===== src/rtl/mem_access_unit_pkg.sv =====
// Shared definitions for the MEM-stage access unit.
// Holds the ramOp encodings carried in EX/MEM, the FSM state type, and
// op-classification helpers used by the unit and its lane formatter.
package mem_access_unit_pkg;

  localparam logic [3:0] MEM_NOP = 4'h0;
  localparam logic [3:0] MEM_LB  = 4'h1;
  localparam logic [3:0] MEM_LBU = 4'h2;
  localparam logic [3:0] MEM_LH  = 4'h3;
  localparam logic [3:0] MEM_LHU = 4'h4;
  localparam logic [3:0] MEM_LW  = 4'h5;
  localparam logic [3:0] MEM_SB  = 4'h6;
  localparam logic [3:0] MEM_SH  = 4'h7;
  localparam logic [3:0] MEM_SW  = 4'h8;

  typedef enum logic [1:0] {
    ST_IDLE,
    ST_BUSY,
    ST_DONE,
    ST_DRAIN
  } state_e;

  function automatic logic is_load(input logic [3:0] op);
    return (op == MEM_LB) || (op == MEM_LBU) || (op == MEM_LH) ||
           (op == MEM_LHU) || (op == MEM_LW);
  endfunction

  function automatic logic is_store(input logic [3:0] op);
    return (op == MEM_SB) || (op == MEM_SH) || (op == MEM_SW);
  endfunction

  // Halfword ops need addr[0]==0, word ops need addr[1:0]==0.
  function automatic logic is_misaligned(input logic [3:0] op, input logic [1:0] lo);
    logic r;
    r = 1'b0;
    if ((op == MEM_LH) || (op == MEM_LHU) || (op == MEM_SH)) r = lo[0];
    else if ((op == MEM_LW) || (op == MEM_SW))               r = |lo;
    return r;
  endfunction

endpackage


===== src/rtl/mem_access_unit_lane_format.sv =====
// Combinational byte-lane formatter (little-endian).
// Store side: byte enables and lane-replicated write data for the op being issued.
// Load side : lane extraction and sign/zero extension of returned read data.
// Ports:
//   i_st_op, i_st_addr_lo, i_st_data -> o_be, o_wdata
//   i_ld_op, i_ld_addr_lo, i_rdata   -> o_load_data
module mem_lane_format
  import mem_access_unit_pkg::*;
(
  input  logic [3:0]  i_st_op,
  input  logic [1:0]  i_st_addr_lo,
  input  logic [31:0] i_st_data,
  output logic [3:0]  o_be,
  output logic [31:0] o_wdata,
  input  logic [3:0]  i_ld_op,
  input  logic [1:0]  i_ld_addr_lo,
  input  logic [31:0] i_rdata,
  output logic [31:0] o_load_data
);

  logic [7:0]  w_byte;
  logic [15:0] w_half;

  always_comb begin
    o_be    = 4'b1111;
    o_wdata = i_st_data;
    case (i_st_op)
      MEM_SB: begin
        o_be    = 4'b0001 << i_st_addr_lo;
        o_wdata = {4{i_st_data[7:0]}};
      end
      MEM_SH: begin
        o_be    = i_st_addr_lo[1] ? 4'b1100 : 4'b0011;
        o_wdata = {2{i_st_data[15:0]}};
      end
      default: ;
    endcase
  end

  always_comb begin
    w_byte = i_rdata[7:0];
    case (i_ld_addr_lo)
      2'd1:    w_byte = i_rdata[15:8];
      2'd2:    w_byte = i_rdata[23:16];
      2'd3:    w_byte = i_rdata[31:24];
      default: w_byte = i_rdata[7:0];
    endcase
    w_half = i_ld_addr_lo[1] ? i_rdata[31:16] : i_rdata[15:0];

    o_load_data = i_rdata;
    case (i_ld_op)
      MEM_LB:  o_load_data = {{24{w_byte[7]}}, w_byte};
      MEM_LBU: o_load_data = {24'h0, w_byte};
      MEM_LH:  o_load_data = {{16{w_half[15]}}, w_half};
      MEM_LHU: o_load_data = {16'h0, w_half};
      default: o_load_data = i_rdata;
    endcase
  end

endmodule


===== src/rtl/mem_access_unit.sv =====
// MEM-stage memory access unit.
// Converts the EX/MEM ramOp into a single req/ack bus transaction, formats
// load data, stalls the pipeline while a transaction is outstanding, and
// flags misaligned loads/stores (AdEL/AdES) without touching the bus.
// Ports:
//   clk, rst (sync, active high)
//   ramOp_i, addr_i, storeData_i, flush     : pipeline side inputs
//   bus_req_o/we/be/addr/wdata, bus_ack_i, bus_rdata_i : memory bus
//   load_data_o, load_valid_o               : formatted load result
//   stall_req_o                             : hold request to stall control
//   adel_o, ades_o                          : address errors (combinational)
//   bus_err_o                               : ack timeout pulse
module mem_access_unit
  import mem_access_unit_pkg::*;
#(
  parameter int unsigned ADDR_W  = 32,
  parameter int unsigned TIMEOUT = 255
) (
  input  logic              clk,
  input  logic              rst,
  input  logic [3:0]        ramOp_i,
  input  logic [ADDR_W-1:0] addr_i,
  input  logic [31:0]       storeData_i,
  input  logic              flush,
  input  logic              bus_ack_i,
  input  logic [31:0]       bus_rdata_i,
  output logic              bus_req_o,
  output logic              bus_we_o,
  output logic [3:0]        bus_be_o,
  output logic [ADDR_W-1:0] bus_addr_o,
  output logic [31:0]       bus_wdata_o,
  output logic [31:0]       load_data_o,
  output logic              load_valid_o,
  output logic              stall_req_o,
  output logic              adel_o,
  output logic              ades_o,
  output logic              bus_err_o
);

  localparam int unsigned CNT_W = (TIMEOUT > 1) ? $clog2(TIMEOUT + 1) : 1;

  state_e           r_state;
  logic [3:0]       r_op;
  logic [1:0]       r_addr_lo;
  logic [CNT_W-1:0] r_cnt;

  logic             w_valid;
  logic             w_misal;
  logic             w_issue;
  logic [CNT_W-1:0] w_cnt_next;
  logic             w_timeout;
  logic [3:0]       w_be;
  logic [31:0]      w_wdata;
  logic [31:0]      w_load_fmt;

  mem_lane_format u_lane (
    .i_st_op      (ramOp_i),
    .i_st_addr_lo (addr_i[1:0]),
    .i_st_data    (storeData_i),
    .o_be         (w_be),
    .o_wdata      (w_wdata),
    .i_ld_op      (r_op),
    .i_ld_addr_lo (r_addr_lo),
    .i_rdata      (bus_rdata_i),
    .o_load_data  (w_load_fmt)
  );

  assign w_valid = (ramOp_i != MEM_NOP);
  assign w_misal = is_misaligned(ramOp_i, addr_i[1:0]);
  assign w_issue = (r_state == ST_IDLE) && w_valid && !w_misal && !flush;

  assign adel_o = (r_state == ST_IDLE) && w_valid && w_misal && is_load(ramOp_i);
  assign ades_o = (r_state == ST_IDLE) && w_valid && w_misal && is_store(ramOp_i);

  // Saturating wait counter; timeout fires on the cycle it would reach TIMEOUT.
  assign w_cnt_next = (r_cnt == '1) ? r_cnt : r_cnt + 1'b1;
  assign w_timeout  = (TIMEOUT != 0) && (w_cnt_next == CNT_W'(TIMEOUT));

  // DONE releases the stall for one cycle; DRAIN only holds for a new op.
  always_comb begin
    stall_req_o = 1'b0;
    case (r_state)
      ST_IDLE:  stall_req_o = w_issue;
      ST_BUSY:  stall_req_o = 1'b1;
      ST_DONE:  stall_req_o = 1'b0;
      ST_DRAIN: stall_req_o = w_valid;
      default:  stall_req_o = 1'b0;
    endcase
  end

  always_ff @(posedge clk) begin
    if (rst) begin
      r_state      <= ST_IDLE;
      r_op         <= MEM_NOP;
      r_addr_lo    <= '0;
      r_cnt        <= '0;
      bus_req_o    <= 1'b0;
      bus_we_o     <= 1'b0;
      bus_be_o     <= '0;
      bus_addr_o   <= '0;
      bus_wdata_o  <= '0;
      load_data_o  <= '0;
      load_valid_o <= 1'b0;
      bus_err_o    <= 1'b0;
    end else begin
      load_valid_o <= 1'b0;
      bus_err_o    <= 1'b0;
      case (r_state)
        ST_IDLE: begin
          if (w_issue) begin
            bus_req_o   <= 1'b1;
            bus_we_o    <= is_store(ramOp_i);
            bus_be_o    <= w_be;
            bus_addr_o  <= {addr_i[ADDR_W-1:2], 2'b00};
            bus_wdata_o <= w_wdata;
            r_op        <= ramOp_i;
            r_addr_lo   <= addr_i[1:0];
            r_cnt       <= '0;
            r_state     <= ST_BUSY;
          end
        end
        ST_BUSY: begin
          r_cnt <= w_cnt_next;
          // Ack has priority over both timeout and a concurrent flush.
          if (bus_ack_i) begin
            bus_req_o <= 1'b0;
            if (is_load(r_op)) begin
              load_data_o  <= w_load_fmt;
              load_valid_o <= 1'b1;
            end
            r_state <= ST_DONE;
          end else if (w_timeout) begin
            bus_req_o <= 1'b0;
            bus_err_o <= 1'b1;
            r_state   <= ST_DONE;
          end else if (flush) begin
            r_state <= ST_DRAIN;
          end
        end
        ST_DONE: r_state <= ST_IDLE;
        ST_DRAIN: begin
          r_cnt <= w_cnt_next;
          if (bus_ack_i) begin
            bus_req_o <= 1'b0;
            r_state   <= ST_IDLE;
          end else if (w_timeout) begin
            bus_req_o <= 1'b0;
            bus_err_o <= 1'b1;
            r_state   <= ST_IDLE;
          end
        end
        default: r_state <= ST_IDLE;
      endcase
    end
  end

endmodule


===== config.mk =====
export PLATFORM = asap7
export DESIGN_NAME = mem_access_unit
export DESIGN_NICKNAME = d
export VERILOG_FILES = /design/src/rtl/mem_access_unit_pkg.sv /design/src/rtl/mem_access_unit_lane_format.sv /design/src/rtl/mem_access_unit.sv
export SDC_FILE = /design/constraint.sdc
export NUM_CORES = 1
export LEC_CHECK = 0
export BUFFER_PORTS_ARGS = -buffer_cell BUFx3_ASAP7_75t_R
export CORE_ASPECT_RATIO = 0.7
export CORE_MARGIN = 0.5
export CORE_UTILIZATION = 45
export CORNER = BC
export CTS_CLUSTER_SIZE = 8
export DETAILED_ROUTE_END_ITERATION = 10
export PLACE_DENSITY = 0.72
export SYNTH_ARGS = -nofsm -noshare
export SYNTH_HDL_FRONTEND = slang
export SYNTH_SLANG_ARGS = --single-unit

===== constraint.sdc =====
# times in ps, capacitances in fF
create_clock -name clk -period 320 [get_ports clk]
set_input_delay 32 -clock clk [delete_from_list [all_inputs] [get_ports clk]]
set_output_delay 32 -clock clk [all_outputs]
set_load 1 [all_outputs]

==> results of run 1 <==
==> cells in the final DEF (no fill, tap or decap), types with 3 or more instances in the layout <==
master / n
AOI221x1: 22
AND3x1: 4
BUFx2: 114
AOI211x1: 6
AOI22x1: 6
AND2x2: 38
NAND2x1: 96
OAI21x1: 7
BUFx10: 16
OA211x2: 86
OA21x2: 26
AOI21x1: 9
AND4x1: 5
INVx3: 3
OR2x2: 4
AO221x1: 9
INVx5: 7
NOR2x1: 11
AO21x1: 42
DFFHQNx1: 118
OR3x1: 11
BUFx3: 219
AO32x1: 9
INVx1: 127
==> per-layer routing <==
layer | up-vias | share of wire
M3 | 548 | 0.43
M7 | - | 0
M2 | 3899 | 0.41
M4 | 156 | 0.11
M5 | 0 | 0.051
M6 | 0 | 0
M1 | 2986 | -
==> worst paths after layout <==
kind	depth (start not counted)	slack (ps)	end	start
worst max register to register	7	67	bus_addr_o[10]	r_state[1]
worst min-delay path	3	3	bus_wdata_o[23]	storeData_i[23]
worst max-delay path	7	25	stall_req_o	r_state[1]
worst min register to register	1	40	load_data_o[3]	load_data_o[3]
==> tightest hold or removal path, stage by stage <==
cell     delay [ps]
BUFx3            10
AO21x1           13
OA211x2          21
==> repair_timing <==
action | 4_1_cts | 5_1_grt
resized for setup | 0 | 0
setup endpoints to repair | 0 | 0
endpoints found under the hold margin | 76 | 11
hold buffers | 103 | 11
==> sequential cells by signal (all words and copies together) (netlist names) <==
register and count:
r_cnt 8, r_addr_lo 2, bus_we_o 1, bus_wdata_o 32
r_state 2, bus_be_o 4, bus_addr_o 30, bus_req_o 1
load_valid_o 1, bus_err_o 1, r_op 4, load_data_o 32
==> layout make-up <==
type | count | area share
Multi-Input combinational cell | 405 | 0.3655
Tap cell | 86 | 0.02104
Sequential cell | 118 | 0.2887
Clock inverter | 11 | 0.008808
Inverter | 127 | 0.04661
Clock buffer | 21 | 0.03682
Tie cell | 2 | 0.0007340
Timing Repair Buffer | 334 | 0.2317
==> logic make-up (layout without fill, tap and decap cells) <==
kind of cell,Yosys count,count (layout),share of synthesized area
buffers and inverters,181,493,0.1187
flip-flops,118,118,0.3887
AND/OR/NAND/NOR,179,179,0.1815
other,1,2,0.0004941
AO/OA/AOI/OAI,225,225,0.3088
XOR/XNOR,1,1,0.001812
==> power by group <==
| part | switching (mW) | internal (mW) |
|---|---|---|
| Clock | 0.271 | 0.409 |
| Combinational | 0.190 | 0.229 |
| Sequential | 0.0376 | 0.624 |
==> impl_metrics.csv, run 1 <==
group,metric,value,unit
status,outcome,"finished, final reports clean",
grt,busiest_layer,"M2",
floorplanning,die_x,17.76,um
drt,route.m4.wl,228,um
power_and_ir_drop,peakVddDrop,7.185,mV
cells_and_area,multi_input_area,43.57,sq um
clocking,cts_buffer_depth,2,
grt,grt_usage,0.1121,
clocking,clkLatencyLatePin,62,ps
grt,gr-usage-m3,0.1904,
drt,drc,0,
drt,initialDrtViolationCount,187,
placed_design,io_buffers,208,
timing,setup_viol,0,
flow_run,maxCapViolCount,0,
timing,whs,2.661,ps
cells_and_area,regArea,34.41,sq um
yosys,ys_warn_count,1,
clocking,cts_made_buffers,17,
clocking,clockRootBuffer,"BUFx4",
floorplanning,start_util,0.4570,
drt,drtAntennaViolNets,0,
timing,max_slew_margin,0.6551,
cells_and_area,final_nets,1109,
critical_path,crit_arrival,263,ps
power_and_ir_drop,leakage,75.66,nW
grt,gr-total-overflow,0,
yosys,synth_top_area_frac,0.3887,
floorplanning,core_area,193.7,sq um
yosys,ys.flop_type,"DFFHQNx1",
yosys,ys_ff_latch,118,
critical_path,startpoint_type,"flip-flop",
cells_and_area,final_cells,1104,
grt,grt_pass1_wl,3317,um
drt,vias,7589,
clocking,htreeDepth,4,
placed_design,dp_hpwl,1438,um
yosys,ys_top_cells_by_area,"DFFHQNx1, OA211x2, NAND2x1",
yosys,yosysMostFrequentCell,"INVx1",
drt,routed_via_density,6.874,
timing,post-route-min-period,295.3,ps
grt,grtUsagem2,0.2816,
yosys,avgSynthCellArea,0.1256,sq um
placed_design,placedCellCount,958,
timing,finalMaxSlewViolations,0,
cells_and_area,fillers,991,
clocking,clk_pin_slew,12,ps
drt,wl_m3,891,um
clocking,cts_tree,"built",
yosys,synth_cell_types,34,
drt,dr.pass1.iters,4,
floorplanning,io_pins,211,
timing,min_period_over_period,0.9230,
worst_hold_path,min_path_type,"primary input to flip-flop",
timing,tns,0,ps
timing,hold_violations,0,
yosys,syn_inst,705,
clocking,post-cts-setup-buffers,0,
critical_path,critPathSlowestCell,"DFFHQNx1",
critical_path,crit_path_max_fanout,13,
cells_and_area,area_growth,34.62,%
floorplanning,die_area,226.2,sq um
critical_path,crit_path_end_kind,"primary output",
timing,fin_worst_skew,3.780,ps
yosys,synth-async-reset-ratio,0,
critical_path,worstPathRequired,288,ps
critical_path,cpPeakStageDelay,50,ps
clocking,clkSinkCount,118,
cells_and_area,drive_gt1_frac,0.5196,
critical_path,path_class,"flip-flop to primary output",
floorplanning,rows,43,
grt,grt_pass1_vias,7087,
timing,fin_ws,24.65,ps
critical_path,path_buf_inv,2,
cells_and_area,final_util,0.6152,
power_and_ir_drop,p_per_area,14770,nW/um^2
timing,tightest_slew,110.4,ps
floorplanning,fp.dieH,12.74,um
drt,drt-wirelength-per-cell,1.893,um
cells_and_area,antenna_cells,0,
placed_design,placedInstanceArea,105.4,sq um
grt,grt_max_degree,72,
yosys,synth.largest_area_cell,"DFFHQNx1",
critical_path,crit_chain,"AND2x2 -> INVx1 -> OR3x1 -> AO21x2 -> NAND2x2 -> OA21x2 -> BUFx3",
timing,rsz0062_at_grt,"no",
timing,fmax,3386,MHz
placed_design,dpl_worst_slack,72.02,ps
yosys,synth_area,88.53,sq um
drt,wl_m2,864,um
drt,wl,2090,um
power_and_ir_drop,power,1.761,mW
yosys,seq_area_frac_synth,0.3887,
yosys,netlist_top_cells_count,"INVx1, DFFHQNx1, NAND2x1",
placed_design,gp_congestion,0.5675,
grt,grtUsagem4,0.03880,
critical_path,critPathTopFamily,"simple AND/OR/NAND/NOR gates",
cells_and_area,final_area,119.2,sq um
(Power assumes the default switching activity.)
==> inputs of run 2 (changes only) <==
--- a/config.mk
+++ b/config.mk
@@ -12,7 +12,7 @@
 export CORNER = BC
 export CTS_CLUSTER_SIZE = 8
 export DETAILED_ROUTE_END_ITERATION = 10
-export PLACE_DENSITY = 0.72
+export PLACE_DENSITY = 0.75
 export SYNTH_ARGS = -nofsm -noshare
 export SYNTH_HDL_FRONTEND = slang
 export SYNTH_SLANG_ARGS = --single-unit
==> constraint.sdc (replaced) <==
# times in ps, capacitances in fF
create_clock -name clk -period 270 [get_ports clk]
set_input_delay 27 -clock clk [delete_from_list [all_inputs] [get_ports clk]]
set_output_delay 27 -clock clk [all_outputs]
set_load 1 [all_outputs]
==> run 2 against run 1 <==
Non-clock buffer count grew 42. Die area did not move. Global-route usage grew 0.26 points. Total power increased by 28%.
==> impl_metrics.csv, run 2 (synthesis gave the netlist of run 1 again) <==
group,metric,value,unit
status,outcome,"finished, final reports clean",
cells_and_area,layout_common_cells,"BUFx3, BUFx2, INVx1, DFFHQNx1, NAND2x1",
critical_path,crit_path_end_kind,"primary output",
floorplanning,start_util,0.4570,
worst_hold_path,min_path_type,"primary input to flip-flop",
power_and_ir_drop,swShare,0.2579,
timing,max_slew_margin,0.5182,
power_and_ir_drop,p_per_area,18190,nW/um^2
power_and_ir_drop,peakVddDrop,9.401,mV
clocking,cts_tree,"built",
floorplanning,fp.dieH,12.74,um
grt,grt_usage,0.1147,
floorplanning,core_area,193.7,sq um
drt,route.m4.wl,227,um
flow_run,maxCapViolCount,0,
timing,hold_violations,0,
cells_and_area,reg.largest.list,"bus_wdata_o (32), load_data_o (32), bus_addr_o (30)",
critical_path,worstPathRequired,243,ps
drt,dr.pass1.iters,4,
power_and_ir_drop,p_seq_frac,0.349,
timing,post-route-min-period,253.3,ps
drt,drt-wirelength-per-cell,1.848,um
timing,rsz0062_at_grt,"no",
timing,tightest_slew,154.2,ps
power_and_ir_drop,leakage,79.06,nW
grt,gr-total-overflow,0,
floorplanning,io_pins,211,
timing,setup_viol,0,
drt,wl,2118,um
timing,fin_worst_skew,4.477,ps
power_and_ir_drop,p_int,1.667,mW
timing,fmax,3947,MHz
timing,tns,0,ps
power_and_ir_drop,p_switching,0.5791,mW
power_and_ir_drop,p_clk_frac,0.421,
power_and_ir_drop,combPwrFrac,0.230,
grt,grt_pass1_wl,3399,um
drt,drc,0,
grt,grt_pass1_vias,7291,
drt,routed_via_density,6.830,
clocking,clockRootBuffer,"BUFx4",
cells_and_area,final_common_cell,"BUFx3",
timing,fin_ws,16.66,ps
critical_path,crit_path_max_fanout,6,
clocking,cts_made_buffers,17,
clocking,htreeDepth,4,
placed_design,dpl_worst_slack,39.84,ps
drt,wl_m3,918,um
critical_path,r2r_setup_slack,32,ps
placed_design,gp_congestion,0.5526,
placed_design,dp_hpwl,1413,um
clocking,clk_pin_slew,12,ps
cells_and_area,antenna_cells,0,
clocking,clkLatencyLatePin,63,ps
drt,vias,7827,
cells_and_area,final_nets,1151,
drt,wl_m2,878,um
critical_path,startpoint_type,"flip-flop",
timing,finalMaxSlewViolations,0,
timing,min_period_over_period,0.9383,
cells_and_area,area_growth,39.48,%
floorplanning,die_area,226.2,sq um
cells_and_area,drive_gt1_frac,0.5387,
placed_design,io_buffers,208,
critical_path,crit_arrival,226,ps
critical_path,path_class,"flip-flop to primary output",
cells_and_area,fillers,921,
floorplanning,die_x,17.76,um
grt,grt_max_degree,89,
floorplanning,rows,43,
clocking,clkSinkCount,118,
drt,drtAntennaViolNets,0,
drt,initialDrtViolationCount,160,
clocking,cts_buffer_depth,2,
==> run 2: cell types whose count changed in the layout (fill, tap and decap cells not counted), sizes merged <==
cell | before | now
BUF | 355 | 403
INV | 138 | 132
==> run 2: power groups by stage <==
stage / Clock, mW / Combinational, mW / Sequential (mW)
2_1_floorplan: 0 / 0.331 / 0.792
3_3_place_gp: 0 / 0.455 / 0.803
3_5_place_dp: 0 / 0.459 / 0.803
4_1_cts: 0.953 / 0.509 / 0.784
5_1_grt: 0.975 / 0.537 / 0.787
6_report: 0.946 / 0.516 / 0.784
==> run 2: final timing paths <==
path / from / endpoint / cells past startpoint
worst max-delay path: r_state[1] / stall_req_o / 7
worst min-delay path: bus_rdata_i[7] / load_data_o[7] / 4
worst max register to register: r_state[1] / bus_wdata_o[31] / 8
worst min register to register: load_data_o[1] / load_data_o[1] / 1
==> run 2: what timing repair did <==
action / 4_1_cts / 5_1_grt
endpoints found under the setup margin: 1 / 1
hold buffers: 146 / 4
cloned: 0 / 0
setup buffers: 2 / 2
endpoints found under the hold margin: 92 / 4
gates resized for setup: 0 / 0
pin swaps: 1 / 0
==> run 2: per-stage QoR <==
step | instance area, sq um | util | hold WS, ps | cells | total power [mW]
floorplan | 88.57 | - | 34.89 | 706 | 1.123
detailed placement | 105.7 | 0.5457 | 40.36 | 960 | 1.261
global route | 123.5 | 0.6374 | 0.1996 | 1146 | 2.299
finish | 123.5 | 0.6374 | 2.577 | 1146 | 2.246
CTS | 123.0 | 0.6350 | 0.1181 | 1140 | 2.246
global placement | 105.7 | 0.5457 | 40.28 | 960 | 1.259
==> run 2: routing by layer <==
metal,share of wire,GRT usage
M7,0,0
M5,0.044,0.03865
M6,0,0
M3,0.43,0.2020
M2,0.41,0.2846
M4,0.11,0.03914
==> run 2: final cells by class <==
cell class                 instances  area, sq um  share of cell area
clock buffer                      27        6.051             0.04900
tap                               86        2.508             0.02031
clock inverter                     5       0.4228            0.003424
multi-input combinational        405        43.57              0.3528
inverter                         127        5.555             0.04499
sequential                       118        34.41              0.2787
tie                                2      0.08748           0.0007085
timing repair buffer             376        30.88              0.2501
==> run 2: worst max-delay path, stage by stage, from the launching register on <==
cell      delay [ps]
DFFHQNx1          39
AND2x2            23
INVx1             13
OR3x1             22
AO21x2            23
NAND2x2           12
OA21x2            17
BUFx3             12
==> inputs of run 3 (changes only) <==
==> constraint.sdc (replaced) <==
# times in ps, capacitances in fF
create_clock -name clk -period 210 [get_ports clk]
set_input_delay 21 -clock clk [delete_from_list [all_inputs] [get_ports clk]]
set_output_delay 21 -clock clk [all_outputs]
set_load 1 [all_outputs]
==> run 3 against run 2 <==
The flow now finishes with violations (negative setup slack). Global-route usage is 0.32 points higher. Worst hold slack worse by 1.6 ps. Cell count up 8.3%. Non-clock buffer count increased by 95. Design area increased by 6.3%. Clock skew fell by 0.82 ps. First-iteration DRC count is the same. Flip-flop and latch count stayed put. Utilization increased by 4.0 points. Clock power increased by 23%. Critical path depth unchanged. Critical endpoint unchanged. Largest cell class unchanged.
==> impl_metrics.csv, run 3 (synthesis gave the netlist of run 1 again) <==
group,metric,value,unit
power_and_ir_drop,swShare,0.2722,
clocking,cts_buffer_depth,2,
drt,drc,0,
timing,fin_worst_skew,3.653,ps
worst_hold_path,min_path_type,"primary input to flip-flop",
clocking,clockRootBuffer,"BUFx4",
power_and_ir_drop,p_clk_frac,0.401,
grt,grt_pass1_vias,7488,
drt,wl,2288,um
critical_path,crit_path_max_fanout,2,
critical_path,crit_path_end_kind,"primary output",
floorplanning,core_area,193.7,sq um
critical_path,crit_arrival,204,ps
placed_design,dpl_worst_slack,-4.376,ps
critical_path,startpoint_type,"flip-flop",
drt,routed_via_density,6.728,
cells_and_area,final_nets,1246,
cells_and_area,reg.largest.list,"bus_wdata_o (32), load_data_o (32), bus_addr_o (30)",
timing,fmax,4446,MHz
timing,finalMaxSlewViolations,0,
drt,drt-wirelength-per-cell,1.844,um
timing,setup_viol,1,
cells_and_area,layout_common_cells,"BUFx3, BUFx2, INVx1, DFFHQNx1, NAND2x1",
critical_path,worstPathRequired,189,ps
floorplanning,fp.dieH,12.74,um
drt,dr.pass1.iters,4,
grt,grt_max_degree,55,
cells_and_area,area_growth,48.29,%
grt,grt_pass1_wl,3492,um
placed_design,io_buffers,208,
drt,drtAntennaViolNets,0,
timing,post-route-min-period,224.9,ps
cells_and_area,multi_input_area,43.57,sq um
power_and_ir_drop,combPwrFrac,0.253,
floorplanning,rows,43,
timing,fin_ws,-14.94,ps
clocking,htreeDepth,4,
floorplanning,die_area,226.2,sq um
cells_and_area,fillers,893,
power_and_ir_drop,p_switching,0.7883,mW
timing,rsz0062_at_grt,"yes",
cells_and_area,final_area,131.3,sq um
drt,initialDrtViolationCount,160,
timing,hold_violations,0,
power_and_ir_drop,leakage,85.63,nW
drt,vias,8350,
timing,max_slew_margin,0.7097,
clocking,clkLatencyLatePin,61,ps
cells_and_area,antenna_cells,0,
power_and_ir_drop,p_int,2.107,mW
clocking,cts_tree,"built",
critical_path,path_class,"flip-flop to primary output",
power_and_ir_drop,p_per_area,22060,nW/um^2
cells_and_area,regArea,34.44,sq um
timing,tightest_slew,92.90,ps
grt,gr-total-overflow,0,
power_and_ir_drop,p_seq_frac,0.346,
clocking,cts_made_buffers,17,
placed_design,dp_hpwl,1446,um
floorplanning,start_util,0.4570,
placed_design,placedInstanceArea,107.7,sq um
status,violations,"negative setup slack",
status,outcome,"finished with violations",
floorplanning,die_x,17.76,um
clocking,clkSinkCount,118,
power_and_ir_drop,peakVddDrop,13.68,mV
timing,min_period_over_period,1.071,
cells_and_area,final_common_cell,"BUFx3",
floorplanning,io_pins,211,
flow_run,maxCapViolCount,0,
placed_design,gp_congestion,0.5754,
clocking,clk_pin_slew,12,ps
cells_and_area,drive_gt1_frac,0.5792,
grt,grt_usage,0.1179,
[run 3: cell types whose count changed in the layout (fill, tap and decap cells not counted), moves of 2 or more]
cell / change
DFFHQNx1: -2
BUFx12f: +2
INVx5: +3
DFFHQNx2: +2
BUFx2: +65
BUFx3: +25
[run 3: layer usage]
metal / vias to the layer above / routed length [um] / global-route usage
M4: 143 / 266 / 0.04172
M6: 0 / 0 / 0
M2: 4286 / 876 / 0.2901
M1: 3260 / - / -
M7: - / 0 / 0
M3: 661 / 1052 / 0.2104
M5: 0 / 92 / 0.03774
[run 3: repair_timing]
| item | in CTS | in global routing |
|---|---|---|
| hold buffers | 174 | 41 |
| gates resized for setup | 2 | 10 |
| pin swaps | 3 | 2 |
| setup buffers | 7 | 5 |
| endpoints found under the hold margin | 109 | 40 |
| setup endpoints to repair | 19 | 34 |
[run 3: power groups by stage]
stage	logic [mW]	registers, mW	clock network (mW)
floorplan	0.426	1.02	0
detailed placement	0.613	1.03	0
global placement	0.610	1.03	0
global route	0.762	1.01	1.20
CTS	0.695	1.00	1.17
finish	0.732	1.00	1.16
[run 3: through the flow]
stage	total power [mW]	utilization	instances	hold slack (ps)	TNS [ps]
2_1_floorplan	1.444	-	706	28.89	0
3_3_place_gp	1.636	0.5560	982	40.32	-24.51
3_5_place_dp	1.639	0.5560	982	40.91	-48.96
4_1_cts	2.862	0.6578	1195	0.1146	-17.63
5_1_grt	2.966	0.6777	1241	0.2979	-50.68
6_report	2.896	0.6777	1241	1.009	-14.94
[run 3: worst paths after layout]
| path | from | end | slack [ps] | cells past startpoint |
|---|---|---|---|---|
| worst max-delay path | r_state[1] | stall_req_o | -15 | 7 |
| worst min-delay path | bus_rdata_i[16] | load_data_o[0] | 1 | 5 |
| worst max register to register | r_state[1] | bus_addr_o[8] | 5 | 8 |
| worst min register to register | load_data_o[5] | load_data_o[5] | 41 | 1 |
[run 3: worst max-delay path, stage by stage (launching register included)]
cell      delay [ps]
DFFHQNx1          39
AND2x2            19
INVx2              6
OR3x1             19
AO21x2            22
NAND2x2            8
OA21x2            17
BUFx3             12
[run 3: final cells by class]
class                           instances  area share
Clock buffer                           23     0.04009
Timing Repair Buffer                  471      0.2953
Sequential cell                       118      0.2623
Tap cell                               86     0.01910
Tie cell                                2   0.0006664
Inverter                              127     0.04243
Multi-Input combinational cell        405      0.3319
Clock inverter                          9    0.008219
